[src/rtl/mux_16b4.sv]
// mux_16b4: registered 4-to-1 word multiplexer for the datapath.
// Selects one of A/B/C/D by the low two bits of S. Any set bit above
// bit 1 of S is an illegal code and raises sel_err.
// Optional build macro: MUX16B4_SEL_HOLD_EN -- on an illegal code, O keeps
// its previous value instead of being cleared.
module mux_16b4 #(
    parameter int WIDTH = 16,
    parameter int SEL_W = 3
) (
    input  logic             clk,
    input  logic             rst_n,
    input  logic [WIDTH-1:0] A,
    input  logic [WIDTH-1:0] B,
    input  logic [WIDTH-1:0] C,
    input  logic [WIDTH-1:0] D,
    input  logic [SEL_W-1:0] S,
    output logic [WIDTH-1:0] O,
    output logic             sel_err
);

    logic             sel_bad;
    logic [WIDTH-1:0] o_nxt;

    // Upper select bits only exist when SEL_W > 2; a pure 2-bit select
    // can never be illegal.
    generate
        if (SEL_W > 2) begin : g_sel_hi
            assign sel_bad = |S[SEL_W-1:2];
        end else begin : g_sel_ok
            assign sel_bad = 1'b0;
        end
    endgenerate

    // Next-word selection; illegal codes clear or hold depending on build.
    always_comb begin
        o_nxt = '0;
        if (sel_bad) begin
`ifdef MUX16B4_SEL_HOLD_EN
            o_nxt = O;
`else
            o_nxt = '0;
`endif
        end else begin
            case (S[1:0])
                2'd0:    o_nxt = A;
                2'd1:    o_nxt = B;
                2'd2:    o_nxt = C;
                default: o_nxt = D;
            endcase
        end
    end

    // Output register, cleared asynchronously by reset.
    always_ff @(posedge clk or negedge rst_n) begin
        if (!rst_n) begin
            O       <= '0;
            sel_err <= 1'b0;
        end else begin
            O       <= o_nxt;
            sel_err <= sel_bad;
        end
    end

endmodule

[config.mk]
export PLATFORM = ihp-sg13g2
export DESIGN_NAME = mux_16b4
export DESIGN_NICKNAME = d
export VERILOG_FILES = /design/src/rtl/mux_16b4.sv
export SDC_FILE = /design/constraint.sdc
export NUM_CORES = 1
export LEC_CHECK = 0
export BUFFER_PORTS_ARGS = -buffer_cell sg13g2_buf_2
export CORE_UTILIZATION = 38
export CTS_BUF_LIST = sg13g2_buf_2 sg13g2_buf_4 sg13g2_buf_8
export DETAILED_ROUTE_END_ITERATION = 12
export GPL_ROUTABILITY_DRIVEN = 0
export PLACE_DENSITY = 0.79
export SLEW_MARGIN = 20
export SYNTH_ARGS = -nofsm -noshare
export SYNTH_HDL_FRONTEND = slang
export SYNTH_SLANG_ARGS = --single-unit
[constraint.sdc]
create_clock -name clk -period 0.8 [get_ports clk]
set_clock_uncertainty 0.1 [all_clocks]
set_input_delay 0.12 -clock clk [delete_from_list [all_inputs] [get_ports clk]]
set_output_delay 0.12 -clock clk [all_outputs]
set_load 0.01 [all_outputs]
[ihp-sg13g2_excerpts/config.mk]
# Some lines of ihp-sg13g2/config.mk
# A value set with ?= is a default, which the design's own settings replace.
export DONT_USE_CELLS += \
sg13g2_lgcp_1 \
sg13g2_sighold \
sg13g2_slgcp_1 \
sg13g2_dfrbp_2
export MIN_ROUTING_LAYER    ?= Metal2
export MAX_ROUTING_LAYER    ?= Metal5
[ihp-sg13g2_excerpts/tech.lef]
# Some lines of ihp-sg13g2/lef/sg13g2_tech.lef
LAYER Metal2
  TYPE ROUTING ;
  DIRECTION VERTICAL ;
  PITCH 0.48 ;
  WIDTH 0.20 ;
END Metal2
LAYER Metal3
  TYPE ROUTING ;
  DIRECTION HORIZONTAL ;
  PITCH 0.42 ;
  WIDTH 0.20 ;
END Metal3
LAYER Metal4
  TYPE ROUTING ;
  DIRECTION VERTICAL ;
  PITCH 0.48 ;
  WIDTH 0.20 ;
END Metal4
LAYER Metal5
  TYPE ROUTING ;
  DIRECTION HORIZONTAL ;
  PITCH 0.42 ;
  WIDTH 0.20 ;
END Metal5
# Some lines of ihp-sg13g2/lef/sg13g2_stdcell.lef
SITE CoreSite
  CLASS CORE ;
  SIZE 0.48 BY 3.78 ;
END CoreSite
[ihp-sg13g2_excerpts/setRC.tcl]
# Some lines of ihp-sg13g2/setRC.tcl
# kohm/um and pF/um, for estimates until the routed wires are extracted.
set_layer_rc -layer Metal2 -resistance 2.53519E-03 -capacitance 1.69121E-04
set_layer_rc -layer Metal3 -resistance 1.54329E-03 -capacitance 1.82832E-04
set_layer_rc -layer Metal4 -resistance 6.31424E-04 -capacitance 1.66454E-04
set_layer_rc -layer Metal5 -resistance 6.84051E-04 -capacitance 8.57431E-05
set_wire_rc -signal -resistance 2.07259E-03 -capacitance 1.73072E-04
set_wire_rc -clock -resistance 2.48603E-03 -capacitance 1.44812E-04
[ihp-sg13g2_excerpts/cells.lib]
/* Excerpt of the cell library that the flow read, with its values unchanged. It holds, for a
   selection of cell families, the type with the most total area after synthesis of the first run.
   It also covers part of the worst setup path after synthesis of the first run. Some of that path's
   arcs have their delay table, in full. Of an arc's conditions, only those that set its delay on
   the path are kept. Further tables are examples, with their first few index points only.
   Everything else is left out. */
/* ihp-sg13g2/lib/sg13g2_stdcell_typ_1p20V_25C.lib */
library (sg13g2_stdcell_typ_1p20V_25C) {
  delay_model : table_lookup;
  capacitive_load_unit (1,pf);
  leakage_power_unit : "1pW";
  time_unit : "1ns";
  voltage_unit : "1V";
  nom_temperature : 25;
  nom_voltage : 1.2;
  operating_conditions (sg13g2_stdcell_typ_1p20V_25C) {
    process : 1;
    temperature : 25;
    voltage : 1.2;
  }
  lu_table_template (TIMING_DELAY_7x7ds1) {
    variable_1 : input_net_transition;
    variable_2 : total_output_net_capacitance;
  }
  power_lut_template (passive_POWER_7x1ds1) {
    variable_1 : input_transition_time;
  }
  cell (sg13g2_buf_16) {
    area : 45.36;
    cell_leakage_power : 1385.39;
    pin (X) {
      direction : "output";
      function : "A";
      timing () {
        related_pin : "A";
        timing_sense : positive_unate;
        timing_type : combinational;
        cell_rise (TIMING_DELAY_7x7ds1) {
          index_1 ("0.0186, 0.0966, 0.174, 0.3294, 0.6408, 1.263, 2.5074");
          index_2 ("0.001, 0.3744, 0.624, 1.0368, 1.728, 2.88, 4.8");
          values ( \
            "0.0559696, 0.129942, 0.174003, 0.246122, 0.366899, 0.567565, 0.901839", \
            "0.09361, 0.168776, 0.212744, 0.284899, 0.405533, 0.606663, 0.940961", \
            "0.118026, 0.195208, 0.238981, 0.311206, 0.431669, 0.632459, 0.966917", \
            "0.153532, 0.234971, 0.278392, 0.350112, 0.470125, 0.670778, 1.00496", \
            "0.20233, 0.294003, 0.336776, 0.408536, 0.527923, 0.72739, 1.06152", \
            "0.267844, 0.375442, 0.419163, 0.490642, 0.60992, 0.808407, 1.14129", \
            "0.357741, 0.487835, 0.534002, 0.609052, 0.728364, 0.926306, 1.25873" \
          );
        }
      }
    }
    pin (A) {
      direction : "input";
      capacitance : 0.0170499;
    }
  }
  cell (sg13g2_dfrbpq_1) {
    area : 48.9888;
    cell_leakage_power : 510.516;
    pin (Q) {
      direction : "output";
      function : "IQ";
    }
    pin (CLK) {
      direction : "input";
      capacitance : 0.00276968;
      internal_power () {
        rise_power (passive_POWER_7x1ds1) {
          index_1 ("0.0186, 0.0966, 0.174");
          values ( \
            "0.0110468, 0.0106605, 0.0106869" \
          );
        }
      }
    }
    pin (D) {
      direction : "input";
      capacitance : 0.00141962;
    }
    pin (RESET_B) {
      direction : "input";
      capacitance : 0.00508666;
    }
    ff (IQ,IQN) {
      clear : "RESET_B'";
      clocked_on : "CLK";
      next_state : "D";
    }
  }
  cell (sg13g2_mux4_1) {
    area : 38.1024;
    cell_leakage_power : 464.975;
    pin (X) {
      direction : "output";
      function : "(A0*(!S0*!S1))+(A1*(S0*!S1))+(A2*(!S0*S1))+(A3*(S0*S1))";
      timing () {
        related_pin : "S0";
        timing_sense : negative_unate;
        timing_type : combinational;
        when : "(A2 * !A3 * S1)";
        cell_fall (TIMING_DELAY_7x7ds1) {
          index_1 ("0.0186, 0.0966, 0.174, 0.3294, 0.6408, 1.263, 2.5074");
          index_2 ("0.001, 0.0234, 0.039, 0.0648, 0.108, 0.18, 0.3");
          values ( \
            "0.194835, 0.275779, 0.316005, 0.376246, 0.473544, 0.633285, 0.898353", \
            "0.234428, 0.315231, 0.355565, 0.416041, 0.513167, 0.672991, 0.938279", \
            "0.259685, 0.3404, 0.380296, 0.440952, 0.538142, 0.697789, 0.963171", \
            "0.296848, 0.377372, 0.417106, 0.477745, 0.574825, 0.734406, 0.999884", \
            "0.352369, 0.433161, 0.472763, 0.533236, 0.630368, 0.789764, 1.05485", \
            "0.432988, 0.514317, 0.554269, 0.61458, 0.711835, 0.871289, 1.13639", \
            "0.545097, 0.628162, 0.66899, 0.729649, 0.827378, 0.987331, 1.25271" \
          );
        }
      }
    }
    pin (A0) {
      direction : "input";
      capacitance : 0.0027824;
    }
    pin (A1) {
      direction : "input";
      capacitance : 0.00275974;
    }
    pin (A2) {
      direction : "input";
      capacitance : 0.00278105;
    }
    pin (A3) {
      direction : "input";
      capacitance : 0.00284281;
    }
    pin (S0) {
      direction : "input";
      capacitance : 0.00824878;
    }
    pin (S1) {
      direction : "input";
      capacitance : 0.00501805;
    }
  }
  cell (sg13g2_nor2b_1) {
    area : 9.072;
    cell_leakage_power : 130.258;
    pin (Y) {
      direction : "output";
      function : "!(A+!B_N)";
      timing () {
        related_pin : "B_N";
        timing_sense : positive_unate;
        timing_type : combinational;
        cell_fall (TIMING_DELAY_7x7ds1) {
          index_1 ("0.0186, 0.0966, 0.174, 0.3294, 0.6408, 1.263, 2.5074");
          index_2 ("0.001, 0.0234, 0.039, 0.0648, 0.108, 0.18, 0.3");
          values ( \
            "0.0589287, 0.112919, 0.147915, 0.205441, 0.3015, 0.46138, 0.72774", \
            "0.0923238, 0.147495, 0.182569, 0.240117, 0.336242, 0.49602, 0.762228", \
            "0.113054, 0.169206, 0.204346, 0.261917, 0.358008, 0.517771, 0.78403", \
            "0.141796, 0.200574, 0.23575, 0.293502, 0.38953, 0.549345, 0.81555", \
            "0.180153, 0.243676, 0.279303, 0.336598, 0.432651, 0.592597, 0.858562", \
            "0.227179, 0.300972, 0.337455, 0.394904, 0.490573, 0.650177, 0.915576", \
            "0.280666, 0.371576, 0.412031, 0.471462, 0.567971, 0.728887, 0.994759" \
          );
        }
      }
    }
    pin (A) {
      direction : "input";
      capacitance : 0.00292348;
    }
    pin (B_N) {
      direction : "input";
      capacitance : 0.00226593;
    }
  }
}
# Use of the excerpt's cells after synthesis of the first run
# synth_cell_usage
cell	count	area_um2
dfrbpq_1	17	832.8
mux4_1	16	609.6
nor2b_1	16	145.2
buf_16	2	90.7
other types (3)	3	39.9
all cells	54	1718.2

# Slew, load and delay along the worst setup path after synthesis of the first run
# No wires, ideal clock.
# synth_path_start
kind	input port to flip-flop
input_arrival_ns	0.1200
# synth_arcs
cell	pins	edges	input_slew_ns	fanout	load_cap_pF	cell_delay_ns	t_out_ns
buf_16	A -> X	rise -> rise	0.0000	7	0.0763	0.0619	0.1819
buf_16	A -> X	rise -> rise	0.0320	10	0.0983	0.0818	0.2636
mux4_1	S0 -> X	rise -> fall	0.0386	1	0.0022	0.2095	0.4731
nor2b_1	B_N -> Y	fall -> fall	0.0362	1	0.0014	0.0675	0.5406
# synth_path_end
t_arrival_ns	0.5406
required_ns	0.5776
path_slack_ns	0.0370

==> results.md, run 1 <==
* Outcome: complete, no violations
* Routed Metal3 length at 2.06 mm
* Wire length of the first global-routing pass at 6.81 mm
* Most numerous cell in the Yosys netlist: dfrbpq_1
* Crit share post-route at 89.3%
* Total die area at 10500 µm²
* Number of nets in the final layout at 222
* Fraction of layout cells with a size suffix above 1 at 61.7%
* Chip width at 102 µm
* Number of antenna violations at the first check in global routing at 0
* Avg Synthesized Cell Area at 31.8 µm²
* Endpoints failing setup at 0
* Maximum level of the CTS H-tree at 2
* Drt initial violations at 60
* Number of nets with antenna violations after routing at 0
* Total power at 1.91 mW
* GR Util Metal3 at 9.63%
* Clock slew at the register clock pins of the worst setup and hold paths at 50 ps
* Vias/cell at 5.23
* Distinct cell type count of the synthesized netlist at 7
* Peak ir drop on the vdd network at 3470 µV
* Accumulated negative setup slack at 0 ps
* Critical Setup Path Class: in2reg
* Pin count of the biggest net entering global routing at 9
* RSZ-0062 raised after global routing: false
* Worst hold path type: in2async
* Die Ht at 102 µm
* Hold violation count in the final report at 0
* Clock tree from TritonCTS: done
* Cell types with the largest area share after synthesis: dfrbpq_1 48%, mux4_1 35%, nor2b_1 8.4%
* Warnings from Yosys at 1
* Final Routed Wirelength at 4.57 mm
* Commonest cells post-synth: 17 x dfrbpq_1, 16 x mux4_1, 16 x nor2b_1
* Pre-antenna DRT Iters at 4
* Netlist area before placement at 1720 µm²
* Number of remaining DRC errors at 0
* Max_cap viols at 0
* Count of standard-cell rows at 17
* Clock buffer count from CTS at 5
* Maximum cell stage delay along the critical path at 410 ps
* Endpoint arrival time on the critical path at 670 ps
* Metal2 routed wirelength after detailed routing at 2.46 mm
* Number of global-route vias before repair at 895
* Post-Syn Instances at 54
* Type of element capturing the critical path: register
* Cell chain of the critical path: buf_2 > dlygate4sd3_1 > nor2b_1
* Clock sink count at 17
* Slowest-stage cell, CP: dlygate4sd3_1
* Hold slack at 72.4 ps
* Share of synthesized area occupied by flip-flops and latches at 48.5%
* Core area at 4290 µm²
* Tap cell count at 0
* Pwr dens at 741 nW/µm²
* Leading register cell type out of synthesis: dfrbpq_1
* Max-slew violation total from the final report at 0
* Share of the core filled with cells at 60.1%
* Critical path buffers and inverters at 2
* Buffers on Ports at 85
* Nets in the synthesized netlist at 123
* Slew @ Worst Pin at 125 ps
* Top cell type by total area after synthesis: dfrbpq_1
* Starting density of the core at 40.1%
* Worst-case clock buffer depth at 2
* Cell area after layout at 2570 µm²
* Global-route usage over all layers at 6.34%
* Leakage power at 126 nW
* Metal4 layer wire length in the routed design at 47 µm
* CP delay by family, top: buffers and inverters
* Vias post-DR at 806
* N_diodes at 0
* Critical Path Start Type: input port
* Register bit total from synthesis at 17
* Data required time of the worst path at 760 ps
* Number of gates on the worst path with buffers counted at 3
* Resized cells post-CTS at 0
* Post-detailed-route wirelength per cell at 29.6 µm
* GRT Metal2 Usage at 16.7%
* Area share of the largest cell type after synthesis at 48.5%
* Crit path max fanout at 4
* Area after DPL at 2500 µm²
* Number of max-fanout violations in the final report at 0
* Total I/O pin count at 86
* Synthesis-to-layout area growth at 49.8%
* Total global routing overflow at 0
* Max transition margin at 95.0%
* GR peak layer: Metal2
* Final worst path period need at 715 ps
* Clk root buf: buf_2
* Maximum clock frequency at 1.40 GHz
* Global-route track usage on Metal4 at 0%
[cell usage in the layout (no fill, tap or decap), drive strengths merged]
cell type,synthesis,routed
buf,5,101
dfrbpq,17,17
mux4,16,16
nor2b,16,16
dlygate4sd3,0,1
inv,0,3
[worst max path at each step]
stage,slack (ps),endpoint,startpoint
final,90,O[4],S[2]
after global routing,60,O[6],S[2]
after CTS,90,O[8],S[2]
after detailed placement,-40,O[10],S[0]
after global placement,-30,O[10],S[0]
after floorplan,40,O[10],S[0]
[cells by family (layout without fill, tap and decap cells)]
group / count (synthesis) / count (layout) / share of synthesized area [%]
mux: 16 / 16 / 35.5
buf+inv: 5 / 105 / 7.60
flops: 17 / 17 / 48.5
simple gates: 16 / 16 / 8.45
[registers in the layout, summed over array words and instances, names as in the netlist]
| name | count |
|---|---|
| O | 16 |
| sel_err | 1 |
[power breakdown]
part           switching [mW]  internal [mW]
Clock                   0.175          0.135
Combinational           0.120          0.258
Sequential            0.00873           1.21
Total                   0.304           1.61
[timing repair]
action,in CTS,in global routing
endpoints found under the hold margin,4,0
setup buffers,0,0
hold buffers,1,0
[routing by layer]
metal	vias to the layer above	part of all wire, %
Metal1	436	-
Metal2	354	54
Metal3	16	45
Metal4	0	1.0
Metal5	-	0
[cell type report]
class	count	area [µm²]
Clock buffer	5	45.4
Clock inverter	3	16.3
Fill cell	229	1710
Multi-Input combinational cell	32	755
Sequential cell	17	833
Timing Repair Buffer	97	925
[metrics by stage]
| step | std cells | setup WS, ps |
|---|---|---|
| after detailed placement | 145 | -42.0 |
| final | 154 | 85.4 |
| after global placement | 145 | -26.0 |
| after global routing | 154 | 63.2 |
| after floorplan | 54 | 37.0 |
| after CTS | 154 | 89.6 |
Power figures use the tool's default switching activity.
==> inputs of run 2 (changes only) <==
- CELL_PAD_IN_SITES_DETAIL_PLACEMENT: unset -> 0
- CELL_PAD_IN_SITES_GLOBAL_PLACEMENT: unset -> 2
- CORE_UTILIZATION: 38 -> 24
- PLACE_DENSITY: 0.79 -> unset
- PLACE_DENSITY_LB_ADDON: unset -> 0.25
- SETUP_SLACK_MARGIN: unset -> 0.2
==> results.md, run 2 (synthesis results as in run 1) <==
* Max-slew violation total from the final report at 0 (unchanged)
* RSZ-0062 raised after global routing: true
* Core area at 6990 µm² (+63%)
* Total power at 2.06 mW (+7.7%)
* Hold violation count in the final report at 5 (+5)
* Wire length of the first global-routing pass at 6.85 mm (+0.53%)
* Clock tree from TritonCTS: done
* Buffers on Ports at 85 (unchanged)
* Leakage power at 287 nW (+130%)
* Drt initial violations at 33 (-45%)
* Crit path max fanout at 1 (-3)
* Pre-CTS setup slack at -66.9 ps (-24.8 ps)
* Total die area at 14300 µm² (+37%)
* Clk root buf: buf_4
* Accumulated negative setup slack at 0 ps (unchanged)
* Die Ht at 120 µm (+17%)
* Pwr dens at 762 nW/µm² (+2.8%)
* Pin count of the biggest net entering global routing at 9 (unchanged)
* Vias post-DR at 751 (-6.8%)
* Chip width at 120 µm (+17%)
* Number of max-fanout violations in the final report at 0 (unchanged)
* N_diodes at 0 (unchanged)
* Tap cell count at 0 (unchanged)
* Clock buffer count from CTS at 5 (unchanged)
* Clock sink count at 17 (unchanged)
* Starting density of the core at 24.6% (-15 points)
* Number of global-route vias before repair at 907 (+1.3%)
* Vias/cell at 4.88 (-6.8%)
* Endpoints failing setup at 0 (unchanged)
* Global-route usage over all layers at 4.67% (-1.7 points)
* Max_cap viols at 0 (unchanged)
* Outcome: finished, violations left
* Number of remaining DRC errors at 0 (unchanged)
* Number of post-CTS setup repair buffers at 0 (unchanged)
* Total global routing overflow at 0 (unchanged)
* Maximum level of the CTS H-tree at 2 (unchanged)
* Number of nets with antenna violations after routing at 0 (unchanged)
* Pre-antenna DRT Iters at 3 (-1)
* CP delay by family, top: flip-flops
* Share of the core filled with cells at 38.6% (-21 points)
* Fraction of layout cells with a size suffix above 1 at 64.3% (+2.6 points)
* Slowest-stage cell, CP: dfrbpq_1
* Most frequent standard cell in the layout excluding fill and tap cells: buf_2
* Crit share post-route at 82.6% (-6.7 points)
* Violated checks: negative hold slack
* Synthesis-to-layout area growth at 57.0%
* Top flop regs: O (16), sel_err (1)
* Type of element capturing the critical path: primary output
* Number of nets in the final layout at 222 (unchanged)
* Minimum setup slack in the final design at 139 ps (+53.9 ps)
* DP HPWL at 4.35 mm
* Maximum clock frequency at 1.51 GHz (+8.2%)
* Max transition margin at 95.0% (about the same)
* Critical Setup Path Class: reg2out
* Post-detailed-route wirelength per cell at 31.5 µm (+6.2%)
* Number of antenna violations at the first check in global routing at 0 (unchanged)
* Cell chain of the critical path: buf_2
* Hold slack at -39.3 ps (-112 ps)
* Clock slew at the register clock pins of the worst setup and hold paths at 40 ps (about the same)
* Worst hold path type: in2reg
* Data required time of the worst path at 580 ps (-180 ps)
* Worst-case clock buffer depth at 2 (unchanged)
* Total I/O pin count at 86 (unchanged)
* Maximum cell stage delay along the critical path at 180 ps (-230 ps)
* Count of standard-cell rows at 22 (+5)
* Slew @ Worst Pin at 126 ps (+1.09 ps)
* Number of flip-flops in the largest register at 16 (unchanged)
* Critical Path Start Type: register
* Critical path buffers and inverters at 1 (-1)
* Peak ir drop on the vdd network at 1750 µV (-50%)
* Most flops, register: O
* Endpoint arrival time on the critical path at 440 ps (-230 ps)
* Final worst path period need at 661 ps (-53.9 ps)
* Final Routed Wirelength at 4.85 mm (+6.2%)
* Fill cell instance count of the final layout at 452 (+97%)
* Commonest non-fill, non-tap cells in the layout: 86 x buf_2, 17 x dfrbpq_1, 16 x mux4_1, 14 x nor2b_1, 6 x buf_4
run 2: timing repair:
| item | 4_1_cts | 5_1_grt |
|---|---|---|
| hold endpoints to repair | 5 | 5 |
| cloned | 0 | 0 |
| setup endpoints to repair | 33 | 27 |
| gates resized for setup | 6 | 5 |
run 2: layout make-up:
cell class | count | area (µm²) | area share, %
Multi-Input combinational cell | 32 | 762 | 28.2
Clock buffer | 5 | 72.6 | 2.69
Clock inverter | 3 | 16.3 | 0.605
Sequential cell | 17 | 833 | 30.9
Timing Repair Buffer | 97 | 1010 | 37.6
run 2: worst paths after layout:
| check | from | end | slack [ps] | cells after the start |
|---|---|---|---|---|
| worst max-delay path | O[4] | O[4] | 140 | 1 |
| max in group asynchronous | rst_n | O[8] | 400 | 2 |
| min in group asynchronous | rst_n | O[14] | 10 | 1 |
| worst min-delay path | S[2] | sel_err | -40 | 1 |
run 2: layer usage:
layer   wire [µm]  track usage, %  share of wire, %  vias up
Metal3       1810            6.56                37        2
Metal5          0               0                 0        -
Metal4          2               0             0.041        0
Metal2       3040            12.9                63      312
Metal1          -               -                 -      437
run 2: report_power, final:
group	switching, mW	internal [mW]
clock	0.184	0.240
combinational	0.126	0.281
sequential	0.00883	1.22
run 2: through the flow:
step | area [µm²] | cells
2_1_floorplan | 1720 | 54
3_3_place_gp | 2500 | 146
3_5_place_dp | 2500 | 146
4_1_cts | 2670 | 154
5_1_grt | 2700 | 154
6_report | 2700 | 154
